**src/rtl/div_pkg.sv**
```systemverilog
// Shared types and constants for the div_seq_32 sequential divider.
// neg_prefix is only built when DIV_SIGNED_EN is defined.
package div_pkg;
   localparam int W     = 32;
   localparam int CNT_W = 5;
   localparam logic [CNT_W-1:0] ITER_LAST = 5'd31;

   typedef enum logic [1:0] {
      IDLE = 2'd0,
      CALC = 2'd1,
      FIX  = 2'd2,
      FIN  = 2'd3
   } state_e;

`ifdef DIV_SIGNED_EN
   // Two's-complement negate without a carry chain: keep bits up to the lowest one, invert above it.
   function automatic logic [W-1:0] neg_prefix(input logic [W-1:0] v);
      logic [W-1:0] res;
      logic         seen;
      seen = 1'b0;
      for (int i = 0; i < W; i++) begin
         res[i] = v[i] ^ seen;
         seen   = seen | v[i];
      end
      return res;
   endfunction
`endif
endpackage

```
**src/rtl/div_seq_32_if.sv**
```systemverilog
// Issue-side handshake and operand/result bus of the div_seq_32 divider.
interface div_seq_32_if;
   import div_pkg::*;

   logic         start;
   logic         is_signed;
   logic [W-1:0] dividend;
   logic [W-1:0] divisor;
   logic [W-1:0] q;
   logic [W-1:0] r;
   logic         busy;
   logic         done;
   logic         dz;

   modport master (
      output start, is_signed, dividend, divisor,
      input  q, r, busy, done, dz
   );

   modport slave (
      input  start, is_signed, dividend, divisor,
      output q, r, busy, done, dz
   );
endinterface

```
**src/rtl/div_seq_32_addsub.sv**
```systemverilog
// 32-bit add/subtract datapath (RC_ADD_SUB_32): sna=1 gives y=a-b with co=1 meaning no borrow.
module div_seq_32_addsub
   import div_pkg::*;
(
   input  logic [W-1:0] a,
   input  logic [W-1:0] b,
   input  logic         sna,
   output logic [W-1:0] y,
   output logic         co
);
   logic [W-1:0] b_x_s;
   logic [W:0]   sum_s;

   // Subtract is add of the inverted operand with carry-in set.
   always_comb begin
      b_x_s = b ^ {W{sna}};
      sum_s = {1'b0, a} + {1'b0, b_x_s} + {{W{1'b0}}, sna};
      y     = sum_s[W-1:0];
      co    = sum_s[W];
   end
endmodule

```
**src/rtl/div_seq_32.sv**
```systemverilog
// Multi-cycle restoring divider, one quotient bit per clock, START/BUSY/DONE handshake.
// Define DIV_SIGNED_EN to honour is_signed (magnitude capture plus sign fix-up in FIX).
module div_seq_32
   import div_pkg::*;
(
   input  logic         clk,
   input  logic         rst,
   div_seq_32_if.slave  bus
);
   state_e           state_q, state_d;
   logic [CNT_W-1:0] cnt_q, cnt_d;
   logic [W-1:0]     rem_q, rem_d;
   logic [W-1:0]     quo_q, quo_d;
   logic [W-1:0]     dvsr_q, dvsr_d;
   logic             dz_flag_q, dz_flag_d;
   logic [W-1:0]     q_q, q_d;
   logic [W-1:0]     r_q, r_d;
   logic             dz_q, dz_d;
   logic             busy_q, busy_d;
   logic             done_q, done_d;
`ifdef DIV_SIGNED_EN
   logic             neg_q_q, neg_q_d;
   logic             neg_r_q, neg_r_d;
   logic [W-1:0]     orig_q, orig_d;
`endif

   logic [W:0]       p_s;
   logic [W-1:0]     add_a_s, add_b_s, add_y_s;
   logic             add_sna_s, add_co_s;

   assign p_s = {rem_q, quo_q[W-1]};

   // Shared adder operands: trial subtract in CALC, remainder negation in FIX.
   always_comb begin
      add_a_s   = p_s[W-1:0];
      add_b_s   = dvsr_q;
      add_sna_s = 1'b1;
`ifdef DIV_SIGNED_EN
      if (state_q == FIX) begin
         add_a_s = {W{1'b0}};
         add_b_s = rem_q;
      end else begin
         add_a_s = p_s[W-1:0];
         add_b_s = dvsr_q;
      end
`endif
   end

   div_seq_32_addsub u_addsub (
      .a   (add_a_s),
      .b   (add_b_s),
      .sna (add_sna_s),
      .y   (add_y_s),
      .co  (add_co_s)
   );

   // Next-state, datapath and result logic.
   always_comb begin
      state_d   = state_q;
      cnt_d     = cnt_q;
      rem_d     = rem_q;
      quo_d     = quo_q;
      dvsr_d    = dvsr_q;
      dz_flag_d = dz_flag_q;
      q_d       = q_q;
      r_d       = r_q;
      dz_d      = dz_q;
`ifdef DIV_SIGNED_EN
      neg_q_d   = neg_q_q;
      neg_r_d   = neg_r_q;
      orig_d    = orig_q;
`endif
      case (state_q)
         IDLE: begin
            if (bus.start) begin
               state_d   = CALC;
               cnt_d     = {CNT_W{1'b0}};
               rem_d     = {W{1'b0}};
               quo_d     = bus.dividend;
               dvsr_d    = bus.divisor;
               dz_flag_d = (bus.divisor == {W{1'b0}});
`ifdef DIV_SIGNED_EN
               orig_d  = bus.dividend;
               neg_q_d = bus.is_signed & (bus.dividend[W-1] ^ bus.divisor[W-1]);
               neg_r_d = bus.is_signed & bus.dividend[W-1];
               if (bus.is_signed && bus.dividend[W-1]) begin
                  quo_d = neg_prefix(bus.dividend);
               end else begin
                  quo_d = bus.dividend;
               end
               if (bus.is_signed && bus.divisor[W-1]) begin
                  dvsr_d = neg_prefix(bus.divisor);
               end else begin
                  dvsr_d = bus.divisor;
               end
`endif
            end else begin
               state_d = IDLE;
            end
         end
         CALC: begin
            // P[32] set means the trial subtract cannot underflow even if co says borrow.
            if (p_s[W] || add_co_s) begin
               rem_d = add_y_s;
               quo_d = {quo_q[W-2:0], 1'b1};
            end else begin
               rem_d = p_s[W-1:0];
               quo_d = {quo_q[W-2:0], 1'b0};
            end
            if (cnt_q == ITER_LAST) begin
               state_d = FIX;
               cnt_d   = {CNT_W{1'b0}};
            end else begin
               cnt_d = cnt_q + 5'd1;
            end
         end
         FIX: begin
            state_d = FIN;
            dz_d    = dz_flag_q;
            q_d     = quo_q;
            r_d     = rem_q;
`ifdef DIV_SIGNED_EN
            if (dz_flag_q) begin
               q_d = {W{1'b1}};
               r_d = orig_q;
            end else begin
               if (neg_q_q) begin
                  q_d = neg_prefix(quo_q);
               end else begin
                  q_d = quo_q;
               end
               if (neg_r_q) begin
                  r_d = add_y_s;
               end else begin
                  r_d = rem_q;
               end
            end
`endif
         end
         FIN: begin
            state_d = IDLE;
         end
         default: begin
            state_d = IDLE;
         end
      endcase
      busy_d = (state_d == CALC) || (state_d == FIX);
      done_d = (state_d == FIN);
   end

   // State, datapath and output registers with synchronous reset.
   always_ff @(posedge clk) begin
      if (rst) begin
         state_q   <= IDLE;
         cnt_q     <= {CNT_W{1'b0}};
         rem_q     <= {W{1'b0}};
         quo_q     <= {W{1'b0}};
         dvsr_q    <= {W{1'b0}};
         dz_flag_q <= 1'b0;
         q_q       <= {W{1'b0}};
         r_q       <= {W{1'b0}};
         dz_q      <= 1'b0;
         busy_q    <= 1'b0;
         done_q    <= 1'b0;
`ifdef DIV_SIGNED_EN
         neg_q_q   <= 1'b0;
         neg_r_q   <= 1'b0;
         orig_q    <= {W{1'b0}};
`endif
      end else begin
         state_q   <= state_d;
         cnt_q     <= cnt_d;
         rem_q     <= rem_d;
         quo_q     <= quo_d;
         dvsr_q    <= dvsr_d;
         dz_flag_q <= dz_flag_d;
         q_q       <= q_d;
         r_q       <= r_d;
         dz_q      <= dz_d;
         busy_q    <= busy_d;
         done_q    <= done_d;
`ifdef DIV_SIGNED_EN
         neg_q_q   <= neg_q_d;
         neg_r_q   <= neg_r_d;
         orig_q    <= orig_d;
`endif
      end
   end

   assign bus.q    = q_q;
   assign bus.r    = r_q;
   assign bus.dz   = dz_q;
   assign bus.busy = busy_q;
   assign bus.done = done_q;
endmodule

```
**src/flat_wrapper.sv**
```systemverilog
// flat-port wrapper written by rule: the top's interface ports become plain ports
module div_seq_32_flat import div_pkg::*;
  (clk, rst, bus_start, bus_is_signed, bus_dividend, bus_divisor, bus_q, bus_r, bus_busy, bus_done, bus_dz);
  div_seq_32_if bus_i ();
  input  logic clk;
  input  logic rst;
  input wire logic [$bits(bus_i.start)-1:0] bus_start;
  input wire logic [$bits(bus_i.is_signed)-1:0] bus_is_signed;
  input wire logic [$bits(bus_i.dividend)-1:0] bus_dividend;
  input wire logic [$bits(bus_i.divisor)-1:0] bus_divisor;
  output wire logic [$bits(bus_i.q)-1:0] bus_q;
  output wire logic [$bits(bus_i.r)-1:0] bus_r;
  output wire logic [$bits(bus_i.busy)-1:0] bus_busy;
  output wire logic [$bits(bus_i.done)-1:0] bus_done;
  output wire logic [$bits(bus_i.dz)-1:0] bus_dz;
  assign bus_i.start = bus_start;
  assign bus_i.is_signed = bus_is_signed;
  assign bus_i.dividend = bus_dividend;
  assign bus_i.divisor = bus_divisor;
  assign bus_q = bus_i.q;
  assign bus_r = bus_i.r;
  assign bus_busy = bus_i.busy;
  assign bus_done = bus_i.done;
  assign bus_dz = bus_i.dz;
  div_seq_32 u_core (.clk(clk), .rst(rst), .bus(bus_i));
endmodule
```
**config.mk**
```make
export PLATFORM = asap7
export DESIGN_NAME = div_seq_32_flat
export DESIGN_NICKNAME = d
export VERILOG_FILES = /design/src/rtl/div_pkg.sv /design/src/rtl/div_seq_32_if.sv /design/src/rtl/div_seq_32_addsub.sv /design/src/rtl/div_seq_32.sv /design/src/flat_wrapper.sv
export SDC_FILE = /design/constraint.sdc
export NUM_CORES = 1
export LEC_CHECK = 0
export BUFFER_PORTS_ARGS = -buffer_cell BUFx2_ASAP7_75t_R
export CORE_ASPECT_RATIO = 0.6
export CORE_UTILIZATION = 59
export CORNER = TC
export DETAILED_ROUTE_END_ITERATION = 8
export PLACE_DENSITY = 0.82
export SLEW_MARGIN = 10
export SYNTH_ARGS = -nofsm -noshare
export SYNTH_HDL_FRONTEND = slang
export SYNTH_SLANG_ARGS = --single-unit
```
**constraint.sdc**
```tcl
# times in ps, capacitances in fF
create_clock -name clk -period 560 [get_ports clk]
set_clock_uncertainty 5 [all_clocks]
set_input_delay 112 -clock clk [delete_from_list [all_inputs] [get_ports clk]]
set_output_delay 112 -clock clk [all_outputs]
set_load 10 [all_outputs]
```
==> results of run 1 <==
-- power by group through the flow --
stage	registers [mW]	logic (mW)	clock network [mW]
2_1_floorplan	0.401	0.134	0
3_3_place_gp	0.410	0.143	0
3_5_place_dp	0.410	0.145	0
4_1_cts	0.398	0.145	0.359
5_1_grt	0.398	0.153	0.370
6_report	0.398	0.147	0.358
-- layer usage --
metal,GRT usage [%],vias up,share of wire [%]
M7,0,-,0
M6,0,0,0.031
M5,3.23,2,3.2
M4,4.49,123,15
M3,20.1,859,41
M2,32.4,6015,41
M1,-,4295,-
-- registers in the layout, indices dropped and copies added, names as in the netlist --
register / count
u_core.add_b_s: 32
u_core.bus.busy: 1
u_core.bus.done: 1
u_core.bus.dz: 1
u_core.bus.q: 32
u_core.bus.r: 32
u_core.cnt_q: 5
u_core.dz_flag_q: 1
u_core.quo_q: 32
u_core.rem_q: 32
u_core.state_q: 2
-- worst reg2reg max path: stages (launching register included) --
cell and delay, ps:
DFFHQNx1 60, INVx1 21, AND2x2 26, FAx1 25
MAJx2 38, OA211x2 36, AOI21x1 34, OA211x2 52
OA21x2 52, BUFx6f 38, AO21x1 30, AND4x1 31
AO22x2 22
-- final cells by class --
| class | instances | area share [%] |
|---|---|---|
| multi-input combinational | 736 | 51.6 |
| sequential | 171 | 31.0 |
| timing repair buffer | 144 | 6.73 |
| inverter | 191 | 5.22 |
| clock buffer | 22 | 3.16 |
| tap | 90 | 1.63 |
| clock inverter | 10 | 0.652 |
-- through the flow --
step                      instances  setup slack (ps)
after global placement         1332              86.5
after floorplan                1181               137
final                          1364              74.8
after CTS                      1364              84.7
after global routing           1364              65.2
after detailed placement       1332              84.2
-- Yosys cell counts, types with 5 or more instances --
cell type	number	share of area [%]
INVx1	190	5.6
DFFHQNx1	171	34
OA211x2	116	9.1
AND2x2	72	4.3
NAND2x1	72	4.3
BUFx2	71	3.5
AO21x1	61	3.6
OR3x1	52	3.1
XNOR2x2	43	4.7
OA21x2	38	2.6
AO221x1	36	3.5
AO22x1	34	3.0
AO32x1	29	2.3
OAI21x1	29	2.3
AND3x1	27	1.6
OR2x2	18	1.1
MAJx2	12	1.1
NOR2x1	12	0.71
OA31x2	12	1.8
AOI21x1	10	0.79
OR4x1	10	0.69
AND4x1	8	0.55
BUFx6f	7	0.69
OAI22x1	7	0.69
XOR2x2	7	0.76
AO31x2	5	0.79
-- logic make-up after synthesis --
kind of cell               after synthesis  synth area share, %
adders and majority gates               13                 1.20
AOI/OAI and AO/OA                      389                 32.0
xor gates and xnor gates                54                 5.89
DFF                                    171                 33.7
and+or+nand+nor                        280                 17.0
buffers and inverters                  274                 10.2
-- how the worst min path moves through the flow --
stage,from,to,slack [ps],depth (start not counted)
floorplan,u_core.quo_q[30],u_core.quo_q[30],62,2
global placement,u_core.quo_q[30],u_core.quo_q[30],64,2
CTS,bus_divisor[15],u_core.add_b_s[15],48,2
global route,bus_divisor[15],u_core.add_b_s[15],43,2
detailed placement,u_core.quo_q[30],u_core.quo_q[30],63,2
finish,bus_divisor[25],u_core.add_b_s[25],51,2
==> flow_metrics.env, run 1 <==
export IMPL_avgRoutedWirePerCell_um=2.40
export IMPL_final_common_cell="INVx1"
export IMPL_final_cell_mix="INVx1, DFFHQNx1, BUFx2"
export IMPL_multiInputGateArea_um2=83.1
export IMPL_stdcell_area_um2=161
export IMPL_outcome="finished clean"
export IMPL_grt_pass1_vias=9827
export IMPL_final_max_slew_viol_count=0
export IMPL_reg2reg_slack_ps=75
export IMPL_cts_hold_buf=0
export IMPL_cts_max_level=4
export IMPL_p_int_uw=654
export IMPL_route_layer_m2_wl_um=1330
export IMPL_syn_avg_cell_area_um2=0.125
export IMPL_startpoint_type="flip-flop"
export IMPL_drtAntennaViolNets=0
export IMPL_arrival_ps=553
export IMPL_drive_gt1_share_pct=40.2
export IMPL_p_total_uw=902
export IMPL_maxSlewHeadroom_pct=25.7
export IMPL_dp_hpwl_um=2340
export IMPL_regArea_um2=49.9
export IMPL_grt_max_degree=119
export IMPL_fmax_mhz=2060
export IMPL_route_m4_wl_um=488
export IMPL_leakage_nw=157
export IMPL_cp_required_ps=628
export IMPL_nFillCells=1316
export IMPL_die_h_um=14.3
export IMPL_rsz0062_at_grt="no"
export IMPL_tritoncts="done"
export IMPL_synth_nets=1250
export IMPL_gr_total_overflow=0
export IMPL_critPathTopFamily="compound AO/OA/AOI/OAI gates"
export IMPL_clock_path_buffers=2
export IMPL_grt_pass1_wl_um=5050
export IMPL_ys_seq_elements=171
export IMPL_drt_vias_per_instance=8.28
export IMPL_cts_resized=0
export IMPL_timing_final_crit_share_pct=86.6
export IMPL_grt_usage_pct=12.2
export IMPL_postCtsSetupBuffers=0
export IMPL_cts_reportedPaths_clkPinSlew_ps=18
export IMPL_syn_inst=1181
export IMPL_p_clk_share_pct=39.7
export IMPL_cp_slowest_cell="DFFHQNx1"
export IMPL_diodes=0
export IMPL_critPathCaptureType="flip-flop"
export IMPL_async_flop_share_pct=0
export IMPL_crit_top_cell="OA211x2"
export IMPL_numCtsBuffers=17
export IMPL_finalSetupViolCount=0
export IMPL_root_buffer="BUFx4"
export IMPL_holdWs_ps=50.7
export IMPL_drt_iter0_drc=299
export IMPL_path_max_fanout=24
export IMPL_worst_r2r_endpoint="u_core.rem_q[25]"
export IMPL_reg2reg_from="u_core.add_b_s[0]"
export IMPL_worstMarginPinSlew_ps=238
export IMPL_num_nets_final=1330
export IMPL_area_growth_pct=8.77
export IMPL_yosysSeqAreaShare_pct=33.7
export IMPL_m3_length_um=1340
export IMPL_clk_insertion_delay_late_ps=89
export IMPL_crit_buf_inv=2
export IMPL_combPwrFrac_pct=16.3
export IMPL_critPathLaunch="u_core.add_b_s[0]"
export IMPL_die_area_um2=320
export IMPL_cap_violations=0
export IMPL_power_frac_seq_pct=44.1
export IMPL_path_class="reg2reg"
export IMPL_synth_cell_types=42
export IMPL_p_per_area_mw_per_mm2=5600
export IMPL_drcViolationCount=0
export IMPL_wirelength_um=3270
export IMPL_yosysWarnings=1
export IMPL_initial_core_util_pct=59.7
export IMPL_placed_cell_area_um2=155
export IMPL_fp_coreArea_um2=248
export IMPL_tns_ps=0
export IMPL_slowest_delay_ps=60
export IMPL_worst_path_stages=12
export IMPL_pin_count=135
export IMPL_swShare_pct=27.4
export IMPL_fp_dieW_um=22.4
export IMPL_io_buffers=133
export IMPL_hold_path_class="in2reg"
export IMPL_netlist_area_um2=148
export IMPL_drtPass1Iterations=4
export IMPL_num_vias=11294
export IMPL_endpoint="u_core.rem_q[25]"
export IMPL_gp_congestion=0.596
export IMPL_vdd_ir_drop_worst_uv=2790
export IMPL_clock_sinks=171
export IMPL_fin_util_pct=64.9
export IMPL_num_rows=45
export IMPL_netSwitchingPower_uw=247
export IMPL_crit_chain="INVx1 -> AND2x2 -> FAx1 -> MAJx2 -> OA211x2 -> AOI21x1 -> OA211x2 -> OA21x2 -> BUFx6f -> AO21x1 -> AND4x1 -> AO22x2"
export IMPL_finalWorstPathRequiredPeriod_ps=485
export IMPL_hold_viol=0
export IMPL_yosys_most_used_dff="DFFHQNx1"
export IMPL_r2r_cells=12
No activity file was read; power rests on OpenSTA's default activity.
==> run 2, diff against run 1 <==
--- a/config.mk
+++ b/config.mk
@@ -7,11 +7,13 @@
 export LEC_CHECK = 0
 export BUFFER_PORTS_ARGS = -buffer_cell BUFx2_ASAP7_75t_R
 export CORE_ASPECT_RATIO = 0.6
-export CORE_UTILIZATION = 59
+export CORE_UTILIZATION = 60
 export CORNER = TC
 export DETAILED_ROUTE_END_ITERATION = 8
 export PLACE_DENSITY = 0.82
 export SLEW_MARGIN = 10
 export SYNTH_ARGS = -nofsm -noshare
 export SYNTH_HDL_FRONTEND = slang
+export SYNTH_HIERARCHICAL = 1
+export SYNTH_MINIMUM_KEEP_SIZE = 0
 export SYNTH_SLANG_ARGS = --single-unit
==> run 2 against run 1 <==
Compared with the run above:
- cell area increased by 18%
- combinational power up 76%
- fmax decreased by 9.8%
- area after synthesis up 18%
- non-clock buffer count increased by 9
- global-route usage up 0.68 points
- core utilization up 1.7 points
- routed wire length up 20%
- register-to-register slack worse by 53 ps
- clock power increased by 28%
- sequential cell count stayed put
- critical path type unchanged
- largest cell class unchanged
==> flow_metrics.env, run 2 <==
export IMPL_gp_congestion=0.592
export IMPL_syn_inst=1445
export IMPL_die_h_um=15.2
export IMPL_gr_total_overflow=0
export IMPL_regArea_um2=49.9
export IMPL_critPathCaptureType="flip-flop"
export IMPL_hold_path_class="reg2reg"
export IMPL_diodes=0
export IMPL_tns_ps=0
export IMPL_clk_insertion_delay_late_ps=80
export IMPL_io_buffers=133
export IMPL_grt_pass1_vias=11922
export IMPL_clock_path_buffers=2
export IMPL_tritoncts="done"
export IMPL_fmax_mhz=1860
export IMPL_place_inst=1596
export IMPL_final_common_cell="INVx1"
export IMPL_async_flop_share_pct=0
export IMPL_yosysWarnings=34
export IMPL_syn_avg_cell_area_um2=0.121
export IMPL_vdd_ir_drop_worst_uv=5960
export IMPL_synthXorXnorAreaFrac_pct=8.71
export IMPL_drtPass1Iterations=5
export IMPL_grt_pass1_wl_um=6080
export IMPL_cts_reportedPaths_clkPinSlew_ps=15
export IMPL_finalSetupViolCount=0
export IMPL_cp_required_ps=627
export IMPL_wirelength_um=3930
export IMPL_synth_compound_area_share_pct=33.9
export IMPL_root_buffer="BUFx8"
export IMPL_initial_core_util_pct=61.3
export IMPL_synth_top_area_cell="DFFHQNx1"
export IMPL_yosysMostFrequentCell="INVx1"
export IMPL_synth_cell_types=48
export IMPL_drt_iter0_drc=451
export IMPL_cts_resized=0
export IMPL_area_growth_pct=8.63
export IMPL_yosys_most_used_dff="DFFHQNx1"
export IMPL_grt_usage_pct=12.9
export IMPL_nFillCells=1461
export IMPL_synthSimpleGateAreaFrac_pct=18.3
export IMPL_yosysTopAreaCellShare_pct=28.6
export IMPL_yosysSeqAreaShare_pct=28.6
export IMPL_multiInputGateArea_um2=107
export IMPL_final_cell_mix="INVx1, DFFHQNx1, AO21x1"
export IMPL_p_per_area_mw_per_mm2=5870
export IMPL_postCtsSetupBuffers=0
export IMPL_timing_final_crit_share_pct=96.0
export IMPL_netlist_area_um2=174
export IMPL_num_nets_final=1588
export IMPL_pin_count=135
export IMPL_arrival_ps=605
export IMPL_synth_comb_area_leader="compound AO/OA/AOI/OAI gates"
export IMPL_cts_max_level=4
export IMPL_finalWorstPathRequiredPeriod_ps=538
export IMPL_startpoint_type="flip-flop"
export IMPL_drcViolationCount=0
export IMPL_yosys_top_cells_count="INVx1, DFFHQNx1, AO21x1"
export IMPL_route_layer_m2_wl_um=1550
export IMPL_synthAdderAreaFrac_pct=0.343
export IMPL_fin_util_pct=66.6
export IMPL_ys_seq_elements=171
export IMPL_maxSlewHeadroom_pct=22.6
export IMPL_hold_viol=0
export IMPL_fp_coreArea_um2=284
export IMPL_route_m4_wl_um=518
export IMPL_grt_max_degree=89
export IMPL_ys_top_cells_by_area="DFFHQNx1, AO21x1, OA211x2"
export IMPL_dp_hpwl_um=2720
export IMPL_outcome="finished clean"
export IMPL_avgRoutedWirePerCell_um=2.42
export IMPL_m3_length_um=1730
export IMPL_holdWs_ps=57.3
export IMPL_maxUsedRoutingLayer="M6"
export IMPL_final_max_slew_viol_count=0
export IMPL_num_rows=48
export IMPL_drt_vias_per_instance=8.50
export IMPL_clock_sinks=171
export IMPL_drtAntennaViolNets=0
export IMPL_path_class="reg2reg"
export IMPL_synth_nets=1514
export IMPL_rsz0062_at_grt="no"
export IMPL_drive_gt1_share_pct=41.6
export IMPL_path_max_fanout=32
export IMPL_cap_violations=0
export IMPL_fp_dieW_um=24.0
export IMPL_die_area_um2=365
export IMPL_leakage_nw=181
export IMPL_num_vias=13845
export IMPL_cts_hold_buf=0
export IMPL_worstMarginPinSlew_ps=248
export IMPL_numCtsBuffers=17
export IMPL_finalNonFillerCells=1628
==> run 2: cell types whose count changed after synthesis, moves of 17 or more <==
cell and change:
AO221x1 +17, OAI21x1 -19, OR2x2 +18, OA21x2 +69, NOR2x1 +17, AOI221x1 +30, AND2x2 +18, NAND2x1 -23
INVx1 +19, AO22x1 -30, AND3x1 +72, AO21x1 +84, XNOR2x2 +34
==> run 2: path summary, 6_finish.rpt <==
kind	cells after the start	slack (ps)	end	from
hold / removal	1	57	u_core/quo_q[30]	u_core/quo_q[30]
setup / recovery	15	22	u_core/rem_q[6]	u_core/add_b_s[0]
setup reg to reg	15	22	u_core/rem_q[6]	u_core/add_b_s[0]
hold reg to reg	1	57	u_core/quo_q[30]	u_core/quo_q[30]
==> run 2: report_power, final <==
group	internal (mW)	leakage (nW)	switching [mW]	total, mW
Combinational	0.124	130	0.134	0.258
Sequential	0.384	38.1	0.0106	0.395
Clock	0.285	12.6	0.173	0.458
==> run 2: cells by family (layout without fill, tap and decap cells) <==
| kind of cell | Yosys count | count (layout) |
|---|---|---|
| compound gates | 507 | 507 |
| xor+xnor | 94 | 94 |
| fa+ha+maj | 4 | 4 |
| buf+inv | 311 | 398 |
| flops | 171 | 171 |
| other cells | 1 | 1 |
| simple gates | 357 | 357 |
==> run 2: worst max-delay path, stage by stage (launching register included) <==
cell and delay, ps:
DFFHQNx1 50, INVx1 26, NAND2x1 22, OAI21x1 16, FAx1 43, NAND2x1 18
MAJx2 33, AO32x1 42, OA211x2 50, OA211x2 37, AOI21x1 24, OAI21x1 16
BUFx3 48, OA21x2 40, OA21x2 24, OA21x2 23
==> run 2: stage by stage <==
step	worst slack (ps)	area, um2	total power [mW]
after floorplan	62.3	174	0.631
after global placement	40.0	180	0.655
after detailed placement	36.6	180	0.658
after CTS	32.3	189	1.11
final	22.3	189	1.11
after global routing	9.54	189	1.13
==> run 2: layout make-up <==
type / instances / area share (%)
Sequential cell: 171 / 26.4
Clock inverter: 8 / 0.832
Timing Repair Buffer: 153 / 6.14
Clock buffer: 24 / 3.82
Tap cell: 96 / 1.48
Multi-Input combinational cell: 962 / 56.3
Tie cell: 1 / 0.0231
Inverter: 213 / 5.00
==> run 2: routing by layer <==
metal / vias up / track usage [%]
M1: 5189 / -
M2: 7456 / 32.4
M3: 1068 / 23.2
M4: 130 / 3.63
M5: 2 / 3.69
M6: 0 / 0
M7: - / 0
==> run 3, diff against run 2 <==
--- a/config.mk
+++ b/config.mk
@@ -5,12 +5,13 @@
 export SDC_FILE = /design/constraint.sdc
 export NUM_CORES = 1
 export LEC_CHECK = 0
+export ABC_AREA = 1
 export BUFFER_PORTS_ARGS = -buffer_cell BUFx2_ASAP7_75t_R
 export CORE_ASPECT_RATIO = 0.6
-export CORE_UTILIZATION = 60
+export CORE_UTILIZATION = 61
 export CORNER = TC
 export DETAILED_ROUTE_END_ITERATION = 8
-export PLACE_DENSITY = 0.82
+export PLACE_DENSITY = 0.84
 export SLEW_MARGIN = 10
 export SYNTH_ARGS = -nofsm -noshare
 export SYNTH_HDL_FRONTEND = slang
==> run 3 against run 2 <==
Compared with the run above:
- via count is 10% lower
- highest routed layer is now M5
- count of clock-buffer cells in the layout stayed put
- first-iteration DRC count is 63% lower
- sequential power is 4% lower
- sequential cell count stayed put
- final cell count is 4.2% higher
==> flow_metrics.env, run 3 <==
export IMPL_slowest_delay_ps=49
export IMPL_place_inst=1665
export IMPL_yosys_most_used_dff="DFFHQNx1"
export IMPL_r2r_cells=17
export IMPL_drt_vias_per_instance=7.32
export IMPL_critPathLaunch="u_core/quo_q[31]"
export IMPL_maxUsedRoutingLayer="M5"
export IMPL_cp_required_ps=625
export IMPL_nFillCells=1449
export IMPL_multiInputGateArea_um2=108
export IMPL_cap_violations=0
export IMPL_p_total_mw=1.02
export IMPL_synth_nets=1561
export IMPL_tritoncts="done"
export IMPL_synth_cell_types=33
export IMPL_yosys_top_cells_count="OA21x2, INVx1, DFFHQNx1"
export IMPL_wirelength_um=3640
export IMPL_num_nets_final=1657
export IMPL_finalSetupViolCount=0
export IMPL_grt_pass1_wl_um=5770
export IMPL_route_layer_m2_wl_um=1520
export IMPL_reg2reg_slack_ps=49
export IMPL_drt_iter0_drc=166
export IMPL_area_growth_pct=8.71
export IMPL_dp_hpwl_um=2760
export IMPL_num_rows=48
export IMPL_grt_max_degree=67
export IMPL_clock_sinks=171
export IMPL_grt_usage_pct=12.4
export IMPL_hold_viol=0
export IMPL_path_class="reg2reg"
export IMPL_syn_inst=1492
export IMPL_drcViolationCount=0
export IMPL_fin_ws_ps=49.2
export IMPL_num_vias=12424
export IMPL_yosysMostFrequentCell="OA21x2"
export IMPL_final_max_slew_viol_count=0
export IMPL_outcome="finished clean"
export IMPL_ys_top_cells_by_area="DFFHQNx1, OA21x2, NAND2x1"
export IMPL_cts_resized=0
export IMPL_final_common_cell="OA21x2"
export IMPL_cts_reportedPaths_clkPinSlew_ps=14
export IMPL_fmax_mhz=1960
export IMPL_fp_dieW_um=24.0
export IMPL_rsz0062_at_grt="no"
export IMPL_timing_final_crit_share_pct=91.2
export IMPL_yosysSeqAreaShare_pct=28.3
export IMPL_yosysWarnings=34
export IMPL_leakage_nw=188
export IMPL_initial_core_util_pct=62.1
export IMPL_reg2reg_from="u_core/quo_q[31]"
export IMPL_netlist_area_um2=176
export IMPL_drtAntennaViolNets=0
export IMPL_holdWs_ps=45.7
export IMPL_async_flop_share_pct=0
export IMPL_grt_pass1_vias=11200
export IMPL_startpoint_type="flip-flop"
export IMPL_endpoint="u_core/rem_q[1]"
export IMPL_worst_path_stages=17
export IMPL_crit_top_cell="INVx1"
export IMPL_cp_slowest_cell="DFFHQNx1"
export IMPL_cts_max_level=4
export IMPL_die_area_um2=364
export IMPL_finalWorstPathRequiredPeriod_ps=511
export IMPL_numCtsBuffers=17
export IMPL_final_cell_mix="OA21x2, INVx1, DFFHQNx1"
export IMPL_gp_congestion=0.614
export IMPL_gr_total_overflow=0
export IMPL_critPathCaptureType="flip-flop"
export IMPL_drive_gt1_share_pct=41.8
export IMPL_drtPass1Iterations=4
export IMPL_route_m4_wl_um=491
export IMPL_critPathTopFamily="compound AO/OA/AOI/OAI gates"
export IMPL_finalNonFillerCells=1697
export IMPL_crit_chain="INVx1 -> INVx1 -> NAND2x1 -> OAI21x1 -> INVx1 -> FAx1 -> INVx1 -> NAND3x1 -> OAI21x1 -> AO21x1 -> AO21x1 -> AO21x1 -> NOR2x1 -> INVx1 -> BUFx3 -> OA21x2 -> OA21x2"
export IMPL_syn_avg_cell_area_um2=0.118
export IMPL_synth_top_area_cell="DFFHQNx1"
export IMPL_fp_coreArea_um2=284
export IMPL_cts_hold_buf=0
export IMPL_yosysTopAreaCellShare_pct=28.3
export IMPL_diodes=0
export IMPL_worst_r2r_endpoint="u_core/rem_q[1]"
export IMPL_vdd_ir_drop_worst_uv=3620
export IMPL_postCtsSetupBuffers=0
export IMPL_arrival_ps=576
export IMPL_avgRoutedWirePerCell_um=2.14
export IMPL_pin_count=135
export IMPL_tns_ps=0
export IMPL_place_ws_ps=62.3
export IMPL_clock_path_buffers=2
export IMPL_worstMarginPinSlew_ps=255
export IMPL_path_max_fanout=33
export IMPL_root_buffer="BUFx8"
export IMPL_crit_buf_inv=6
export IMPL_hold_path_class="in2reg"
export IMPL_maxSlewHeadroom_pct=20.2
export IMPL_ys_seq_elements=171
export IMPL_m3_length_um=1540
export IMPL_clk_insertion_delay_late_ps=85
export IMPL_regArea_um2=49.9
export IMPL_io_buffers=133
export IMPL_p_per_area_mw_per_mm2=5300
export IMPL_die_h_um=15.2
[run 3: cell types whose count changed after synthesis, moves of 34 or more]
cell	before	now
OR3x1	36	2
AO221x1	53	0
NAND2x1	49	141
INVx1	209	262
XNOR2x2	77	27
AOI21x1	12	100
AND2x2	90	38
OA21x2	107	302
AND3x1	99	5
OA211x2	106	1
XOR2x2	11	74
AO21x1	145	11
NOR2x1	29	106
OAI21x1	10	80
[run 3: cell type report]
cell class                 count  share of cell area (%)
clock inverter                 8                   0.638
tap                           96                    1.46
inverter                     274                    6.37
sequential                   171                    26.0
timing repair buffer         144                    5.62
tie                            1                  0.0228
clock buffer                  24                    3.47
multi-input combinational    979                    56.4
[run 3: how the worst min path moves through the flow]
| stage | startpoint | to | slack (ps) | cells past startpoint |
|---|---|---|---|---|
| after global routing | bus_dividend[24] | u_core/quo_q[24] | 42 | 3 |
| final | bus_dividend[27] | u_core/quo_q[27] | 46 | 3 |
| after global placement | u_core/cnt_q[0] | u_core/cnt_q[0] | 64 | 1 |
| after CTS | bus_divisor[22] | u_core/add_b_s[22] | 40 | 2 |
| after detailed placement | u_core/cnt_q[0] | u_core/cnt_q[0] | 65 | 1 |
| after floorplan | u_core/cnt_q[0] | u_core/cnt_q[0] | 62 | 1 |
[run 3: cells by family after synthesis]
logic type	Yosys count	share of synthesized area, %
adder cells (fa/ha/maj)	3	0.264
AND/OR/NAND/NOR	340	18.4
other	1	0.0248
flip-flops	171	28.3
buffers and inverters	341	10.4
XOR/XNOR	109	9.97
AO/OA/AOI/OAI	527	32.7
[run 3: metal layers]
layer	vias to the layer above	GRT usage (%)
M5	0	2.96
M3	774	21.2
M4	122	5.36
M2	6620	31.6
M6	0	0
M7	-	0
M1	4908	-
[run 3: metrics by stage]
stage / utilization, % / instance area [um2]
2_1_floorplan: - / 176
3_3_place_gp: 64.8 / 184
3_5_place_dp: 64.8 / 184
4_1_cts: 67.5 / 192
5_1_grt: 67.5 / 192
6_report: 67.5 / 192
[run 3: power breakdown]
part | switching, mW | internal, mW
Combinational | 0.129 | 0.0873
Clock | 0.162 | 0.258
Sequential | 0.00323 | 0.377
[run 3: worst min-delay path: cells and delay by family]
| family | cells | cell delay (ps) |
|---|---|---|
| AO/OA/AOI/OAI | 2 | 19 |
| buffers and inverters | 1 | 16 |
